**config.mk**
```make
export PLATFORM = ihp-sg13g2
export DESIGN_NAME = fetch_ctrl
export DESIGN_NICKNAME = d
export VERILOG_FILES = /design/src/rtl/fetch_ctrl.sv
export SDC_FILE = /design/constraint.sdc
export NUM_CORES = 1
export LEC_CHECK = 0
export BUFFER_PORTS_ARGS = -buffer_cell sg13g2_buf_2
export CAP_MARGIN = 30
export CORE_MARGIN = 22
export CORE_UTILIZATION = 40
export CTS_CLUSTER_DIAMETER = 200
export CTS_CLUSTER_SIZE = 5
export DETAILED_ROUTE_END_ITERATION = 8
export PLACE_DENSITY = 0.69
export SYNTH_ARGS = -nofsm -noshare
export SYNTH_HDL_FRONTEND = slang
export SYNTH_SLANG_ARGS = --single-unit
```
**constraint.sdc**
```tcl
create_clock -name clk -period 1.32 [get_ports clk]
set_input_delay 0.198 -clock clk [delete_from_list [all_inputs] [get_ports clk]]
set_output_delay 0.198 -clock clk [all_outputs]
set_load 0.02 [all_outputs]
```
**src/rtl/fetch_ctrl.sv**
```systemverilog
// fetch_ctrl: next-PC selection, PC / IF-ID enables, ID/EX bubble insertion
// and the mult/div busy counter for the 5-stage MIPS core.
module fetch_ctrl #(
    parameter logic [31:0] RESET_PC = 32'h00003000,
    parameter int          MULT_LAT = 5,
    parameter int          DIV_LAT  = 10,
    parameter int          CNT_W    = 4
) (
    input  logic        clk,
    input  logic        reset,
    input  logic [31:0] pc,
    input  logic        redirect_valid,
    input  logic [31:0] redirect_target,
    input  logic        lu_hazard,
    input  logic        md_start,
    input  logic        md_is_div,
    input  logic        md_use,
    output logic [31:0] next_pc,
    output logic        en_pc,
    output logic        en_ifid,
    output logic        flush_idex,
    output logic        md_busy,
    output logic [31:0] stall_cycles
);

    typedef enum logic {
        IDLE = 1'b0,
        BUSY = 1'b1
    } state_t;

    localparam logic [CNT_W-1:0] MULT_LOAD = CNT_W'(MULT_LAT);
    localparam logic [CNT_W-1:0] DIV_LOAD  = CNT_W'(DIV_LAT);
    localparam logic [CNT_W-1:0] CNT_ONE   = CNT_W'(1);

    state_t           state;
    state_t           state_next;
    logic [CNT_W-1:0] md_cnt;
    logic [CNT_W-1:0] md_cnt_next;
    logic [31:0]      stall_cnt;
    logic             stall;

    // Busy flag is a decode of the registered counter, so it never depends
    // on this cycle's md_start.
    assign md_busy      = (md_cnt != '0);
    assign stall_cycles = stall_cnt;

    // A HI/LO consumer in ID must wait while the unit works, including the
    // cycle its producer is issued.
    assign stall = lu_hazard | (md_use & (md_busy | md_start));

    // State and counter registers.
    always_ff @(posedge clk) begin
        if (reset) begin
            state  <= IDLE;
            md_cnt <= '0;
        end else begin
            state  <= state_next;
            md_cnt <= md_cnt_next;
        end
    end

    // Next-state logic: any md_start (re)loads the latency; otherwise count
    // down and drop back to IDLE as the counter hits zero.
    always_comb begin
        state_next  = state;
        md_cnt_next = md_cnt;
        case (state)
            IDLE: begin
                if (md_start) begin
                    state_next  = BUSY;
                    md_cnt_next = md_is_div ? DIV_LOAD : MULT_LOAD;
                end
            end
            BUSY: begin
                if (md_start) begin
                    md_cnt_next = md_is_div ? DIV_LOAD : MULT_LOAD;
                end else if (md_cnt > CNT_ONE) begin
                    md_cnt_next = md_cnt - CNT_ONE;
                end else begin
                    md_cnt_next = '0;
                    state_next  = IDLE;
                end
            end
            default: begin
                state_next  = IDLE;
                md_cnt_next = '0;
            end
        endcase
    end

    // Fetch outputs: a stall freezes PC and IF/ID and bubbles ID/EX; a
    // redirect seen during a stall is dropped because ID re-presents it.
    // The delay-slot instruction is never squashed.
    always_comb begin
        next_pc    = pc + 32'd4;
        en_pc      = 1'b1;
        en_ifid    = 1'b1;
        flush_idex = 1'b0;
        if (reset) begin
            next_pc = RESET_PC;
        end else if (stall) begin
            en_pc      = 1'b0;
            en_ifid    = 1'b0;
            flush_idex = 1'b1;
        end else if (redirect_valid) begin
            next_pc = redirect_target;
        end
    end

    // Stalled-cycle counter, saturating at all ones.
    always_ff @(posedge clk) begin
        if (reset) begin
            stall_cnt <= '0;
        end else if (stall && (stall_cnt != 32'hFFFFFFFF)) begin
            stall_cnt <= stall_cnt + 32'd1;
        end
    end

endmodule
```
==> results.sh, run 1 <==
export IMPL_reg2reg_depth=8
export IMPL_cts_sinks=37
export IMPL_gp_congestion=0.627
export IMPL_synth_seq_area_share=0.317
export IMPL_vdd_drop_max_v=0.00825
export IMPL_fin_tns_setup_ns=-4.32
export IMPL_antenna_cells=0
export IMPL_hold_path_class="in2reg"
export IMPL_finalHoldViolCount=0
export IMPL_fin_crit_sh=1.14
export IMPL_fp_dieH_um=164
export IMPL_p_int_mw=2.11
export IMPL_clockBufferDepth=2
export IMPL_dpl_cell_area_sq_um=7850
export IMPL_drc=0
export IMPL_grt_pass1_vias=3871
export IMPL_wl_per_cell_um=23.8
export IMPL_combPwrFrac=0.221
export IMPL_h_tree_depth=3
export IMPL_hpwl_um=13300
export IMPL_core_sq_um=13900
export IMPL_drv_fanout=0
export IMPL_tightest_slew_ns=0.263
export IMPL_antenna_found_initial=0
export IMPL_drv_cap=0
export IMPL_synth_area_mux_share=0.0191
export IMPL_violations="setup timing"
export IMPL_post_place_ws_ns=-0.130
export IMPL_synth_comb_area_leader="simple AND/OR/NAND/NOR gates"
export IMPL_fin_area_sq_um=8710
export IMPL_cp_cell_sequence="buf_2, nand4_1, buf_2, nor3_2, buf_8, nand4_1, xor2_1, a21oi_1, buf_2"
export IMPL_ys_warn_count=1
export IMPL_synth_most_common_cell="a21oi_1"
export IMPL_post_route_util=0.624
export IMPL_grt_total_usage=0.0801
export IMPL_grt_pass1_wl_um=24400
export IMPL_path_buf_inv=4
export IMPL_grt_max_degree=9
export IMPL_synth_top_area_cell="dfrbpq_1"
export IMPL_dr_first_iter_drc_count=180
export IMPL_fin_skew_ns=0.00590
export IMPL_drive_above_1_share=0.347
export IMPL_cp_end_kind="output port"
export IMPL_crit_fanout=8
export IMPL_synth_top_area_share=0.317
export IMPL_worstPathArrival_ns=1.31
export IMPL_initial_utilization=0.410
export IMPL_final_cells=704
export IMPL_status="complete, but fails checks"
export IMPL_finalWirelength_um=16700
export IMPL_cp_required_ns=1.12
export IMPL_crit_family="buffers and inverters"
export IMPL_hold_depth=3
export IMPL_io_pins=139
export IMPL_drt_vias_per_instance=5.53
export IMPL_leakage_nw=383
export IMPL_clock_latency_ns=0.23
export IMPL_syn_inst=418
export IMPL_synthDistinctLibCells=29
export IMPL_rsz0062_at_grt="yes"
export IMPL_grt_overflow_total=0
export IMPL_cts_root_buf="buf_4"
export IMPL_slowest_stage="nor3_2"
export IMPL_reg2reg_to="stall_cycles[30]$_SDFFE_PP0P_"
export IMPL_area_growth_pct=52.5
export IMPL_nWellTaps=0
export IMPL_fin_ws_ns=-0.183
export IMPL_fill_cells=759
export IMPL_synth_common_cells="a21oi_1, o21ai_1, dfrbpq_1"
export IMPL_slowest_delay_ns=0.17
export IMPL_pwr_share_seq=0.571
export IMPL_reg2reg_from="stall_cycles[3]$_SDFFE_PP0P_"
export IMPL_std_cell_rows=31
export IMPL_slew_headroom=0.895
export IMPL_nNetsFinal=771
export IMPL_clkPwrFrac=0.208
export IMPL_dr_pass1_iters=4
export IMPL_max_freq_ghz=0.665
export IMPL_synth_simple_area_share=0.332
export IMPL_netlist_top_cells_area="dfrbpq_1, a21oi_1, o21ai_1, xor2_1, nand4_1"
export IMPL_postSynthRegisterBits=37
export IMPL_slew_violations=0
export IMPL_synth_compound_area_frac=0.171
export IMPL_setup_viol=49
export IMPL_post_route_min_period_ns=1.50
export IMPL_cp_start_kind="input pin"
export IMPL_drtAntennaViolNets=0
export IMPL_clk_pin_slew_ns=0.04
export IMPL_cts_buffers=9
export IMPL_p_switching_uw=590
export IMPL_die_x_um=164
export IMPL_swShare=0.219
export IMPL_syn_cell_area_sq_um=5710
export IMPL_design_power_total_mw=2.70
export IMPL_pwr_density_cell_nw_per_um2=310
export IMPL_yosys_area_share_xor_xnor=0.0762
export IMPL_num_vias=3891
export IMPL_cts_tree="built"
export IMPL_worstHoldStart="md_is_div"
export IMPL_whs_ns=0.173
export IMPL_crit_type="in2out"
export IMPL_syn_avg_cell_area_sq_um=13.7
export IMPL_placed_cells=666
export IMPL_die_area_sq_um=26700
export IMPL_reg2reg_slack_ns=-0.05
export IMPL_portBuffers=138
export IMPL_ys_flop_type="dfrbpq_1"
export IMPL_crit_path_frequent_cell="buf_2"
export IMPL_holdPathEnd="md_cnt[1]$_SDFFE_PP0P_"
-- final cells by class --
cell class / count / area (sq um) / area share
multi-input combinational: 334 / 3610 / 0.415
timing repair buffer: 267 / 2750 / 0.316
sequential: 37 / 1830 / 0.210
tie: 37 / 269 / 0.0308
clock buffer: 12 / 152 / 0.0175
inverter: 14 / 78.0 / 0.00896
clock inverter: 3 / 16.3 / 0.00187
-- metal layers --
| layer | routed length [um] | vias up | GRT usage |
|---|---|---|---|
| Metal1 | - | 2052 | - |
| Metal2 | 8420 | 1730 | 0.191 |
| Metal3 | 7770 | 109 | 0.136 |
| Metal4 | 532 | 0 | 0 |
| Metal5 | 0 | - | 0 |
-- placed cells by master, fill, tap and decap left out, types with 21 or more instances in the layout --
cell	n
buf_2	146
buf_1	92
o21ai_1	49
a21oi_1	40
tiehi	37
nand4_1	26
dfrbpq_1	26
nor2_1	25
nand2_1	24
nand3_1	22
buf_8	21
-- worst max path at each step --
| stage | from | end | slack (ns) | cells past startpoint |
|---|---|---|---|---|
| finish | pc[9] | next_pc[28] | -0.18 | 9 |
| global route | md_cnt[3]$_SDFFE_PP0P_ | next_pc[20] | -0.26 | 8 |
| CTS | md_cnt[3]$_SDFFE_PP0P_ | next_pc[18] | -0.17 | 8 |
| detailed placement | md_start | next_pc[6] | -0.13 | 9 |
| global placement | pc[9] | next_pc[30] | -0.09 | 9 |
| floorplan | md_start | next_pc[21] | -0.05 | 8 |
-- cell families (layout without fill, tap and decap cells) --
group	count (synthesis)	after routing
AND/OR/NAND/NOR	191	191
AO/OA/AOI/OAI	107	107
buffers and inverters	46	296
flip-flops	37	37
XOR/XNOR	30	30
multiplexers	6	6
other	1	37
-- registers in the layout, summed over array words and instances, names as in the netlist --
| register | flops |
|---|---|
| md_cnt | 4 |
| state | 1 |
| stall_cycles | 32 |
-- power groups by stage --
stage	logic, mW	registers [mW]	clock network [mW]
6_report	0.596	1.54	0.560
5_1_grt	0.638	1.54	0.619
4_1_cts	0.557	1.54	0.574
3_5_place_dp	0.497	1.56	0
3_3_place_gp	0.487	1.56	0
2_1_floorplan	0.258	1.56	0
-- worst register-to-register path, stage by stage (launching register included) --
cell and delay (ns):
dfrbpq_2 0.19, and4_1 0.21, nand4_1 0.15, buf_2 0.14
buf_1 0.09, nor3_2 0.15, buf_2 0.13, and4_1 0.16
nor3_2 0.03
-- repair_timing --
| action | in CTS | in global routing |
|---|---|---|
| setup endpoints to repair | 47 | 60 |
| resized for setup | 31 | 38 |
| hold buffers | 0 | 0 |
| hold endpoints to repair | 0 | 0 |
| pin swaps | 12 | 25 |
| setup buffers | 8 | 16 |
(Power assumes the default switching activity.)
==> run 2: changes to the inputs <==
RECOVER_POWER = 25   (was not set)
==> run 2 against run 1 <==
Net effect: the flow still finishes with violations (setup timing); die area unchanged; sequential share of layout area is essentially flat; cell count unchanged; maximum frequency about the same; worst setup slack better by 0.0013 ns; utilization is 0.14 points lower; count of clock-buffer cells in the layout stayed put; hold slack lost 0.0013 ns; total power about the same; highest routed layer unchanged.
==> results.sh, run 2 (same netlist as run 1, synthesis figures left out) <==
export IMPL_status="complete, but fails checks"
export IMPL_violations="setup timing"
export IMPL_finalHoldViolCount=0
export IMPL_die_x_um=164
export IMPL_grt_total_usage=0.0801
export IMPL_cts_sinks=37
export IMPL_post_place_ws_ns=-0.130
export IMPL_reg2reg_to="stall_cycles[30]$_SDFFE_PP0P_"
export IMPL_io_pins=139
export IMPL_finalWirelength_um=16800
export IMPL_slowest_delay_ns=0.17
export IMPL_pwr_density_cell_nw_per_um2=311
export IMPL_num_vias=3925
export IMPL_hold_depth=3
export IMPL_hpwl_um=13300
export IMPL_area_growth_pct=52.1
export IMPL_antenna_found_initial=0
export IMPL_holdPathEnd="md_cnt[1]$_SDFFE_PP0P_"
export IMPL_crit_path_frequent_cell="buf_2"
export IMPL_hold_path_class="in2reg"
export IMPL_drv_cap=0
export IMPL_largest_reg_flops=32
export IMPL_rsz0062_at_grt="yes"
export IMPL_h_tree_depth=3
export IMPL_grt_pass1_wl_um=24400
export IMPL_grt_overflow_total=0
export IMPL_gp_congestion=0.627
export IMPL_fin_skew_ns=0.00533
export IMPL_drt_vias_per_instance=5.58
export IMPL_clk_pin_slew_ns=0.04
export IMPL_nNetsFinal=771
export IMPL_final_cells=704
export IMPL_worstHoldStart="md_is_div"
export IMPL_final_common_cell="buf_2"
export IMPL_crit_fanout=8
export IMPL_setup_viol=51
export IMPL_reg2reg_depth=8
export IMPL_cts_hold_buf=0
export IMPL_clockBufferDepth=2
export IMPL_reg2reg_from="stall_cycles[3]$_SDFFE_PP0P_"
export IMPL_fin_crit_sh=1.14
export IMPL_std_cell_rows=31
export IMPL_fill_cells=762
export IMPL_path_buf_inv=4
export IMPL_fp_dieH_um=164
export IMPL_vdd_drop_max_v=0.00825
export IMPL_fin_ws_ns=-0.182
export IMPL_worstPathArrival_ns=1.30
export IMPL_drv_fanout=0
export IMPL_reg2reg_slack_ns=-0.07
export IMPL_antenna_cells=0
export IMPL_cp_cell_sequence="buf_2, nand4_1, buf_2, nor3_2, buf_8, nand4_1, xor2_1, a21oi_1, buf_2"
export IMPL_nWellTaps=0
export IMPL_slew_violations=0
export IMPL_portBuffers=138
export IMPL_crit_type="in2out"
export IMPL_crit_family="buffers and inverters"
export IMPL_slew_headroom=0.878
export IMPL_post_route_min_period_ns=1.50
export IMPL_cp_required_ns=1.12
export IMPL_cp_start_kind="input pin"
export IMPL_slowest_stage="nor3_2"
export IMPL_grt_pass1_vias=3871
export IMPL_drtAntennaViolNets=0
export IMPL_dr_first_iter_drc_count=201
export IMPL_core_sq_um=13900
export IMPL_clock_latency_ns=0.23
export IMPL_dr_pass1_iters=5
export IMPL_cts_root_buf="buf_4"
export IMPL_placed_cells=666
export IMPL_leakage_nw=382
export IMPL_cp_end_kind="output port"
export IMPL_drive_above_1_share=0.331
export IMPL_grt_max_degree=9
export IMPL_die_area_sq_um=26700
export IMPL_layout_cells_most_common_list="buf_2, buf_1, o21ai_1, a21oi_1, tiehi"
export IMPL_cts_buffers=9
export IMPL_max_freq_ghz=0.666
export IMPL_wl_per_cell_um=23.8
export IMPL_cts_tree="built"
export IMPL_initial_utilization=0.410
export IMPL_tightest_slew_ns=0.305
export IMPL_drc=0
-- run 2: final cells by class --
class                      count  area, sq um  area share
inverter                      14         78.0     0.00898
clock buffer                  12          152      0.0175
clock inverter                 3         16.3     0.00188
tie                           37          269      0.0309
multi-input combinational    334         3610       0.416
timing repair buffer         267         2730       0.314
sequential                    37         1830       0.211
-- run 2: power breakdown --
group / switching (mW) / internal, mW / total, mW
Sequential: 0.00557 / 1.54 / 1.54
Combinational: 0.307 / 0.289 / 0.597
Clock: 0.279 / 0.282 / 0.561
Total: 0.592 / 2.11 / 2.70
-- run 2: what timing repair did --
| action | CTS | global route |
|---|---|---|
| pin swaps | 12 | 25 |
| resized for setup | 31 | 38 |
| cloned | 0 | 0 |
| endpoints found under the setup margin | 47 | 60 |
| setup buffers | 8 | 16 |
-- run 2: how the worst max path moves through the flow --
stage / slack (ns) / endpoint / depth (start not counted) / from
CTS: -0.17 / next_pc[18] / 8 / md_cnt[3]$_SDFFE_PP0P_
finish: -0.18 / next_pc[28] / 9 / pc[9]
global placement: -0.09 / next_pc[30] / 9 / pc[9]
detailed placement: -0.13 / next_pc[6] / 9 / md_start
global route: -0.26 / next_pc[20] / 8 / md_cnt[3]$_SDFFE_PP0P_
floorplan: -0.05 / next_pc[21] / 8 / md_start
-- run 2: metal layers --
layer / vias to the layer above / wire length, um / track usage
Metal1: 2054 / - / -
Metal2: 1759 / 8480 / 0.191
Metal3: 112 / 7780 / 0.136
Metal4: 0 / 500 / 0
Metal5: - / 0 / 0
-- run 2: stage by stage --
step / util / hold WS [ns] / total power [mW] / setup TNS, ns / instance area [sq um]
6_report: 0.623 / 0.171 / 2.70 / -4.45 / 8690
5_1_grt: 0.623 / 0.178 / 2.80 / -9.52 / 8690
4_1_cts: 0.600 / 0.167 / 2.67 / -3.95 / 8360
3_5_place_dp: 0.563 / 0.315 / 2.06 / -2.93 / 7850
3_3_place_gp: 0.563 / 0.301 / 2.05 / -1.58 / 7850
2_1_floorplan: - / 0.305 / 1.82 / -0.339 / 6120
-- run 2: worst register-to-register path, stage delays in order (launching register included) --
cell and delay, ns:
dfrbpq_2 0.19, and4_1 0.21, nand4_1 0.16, buf_2 0.14
buf_1 0.09, nor3_2 0.15, buf_2 0.14, and4_1 0.16
nor3_2 0.03
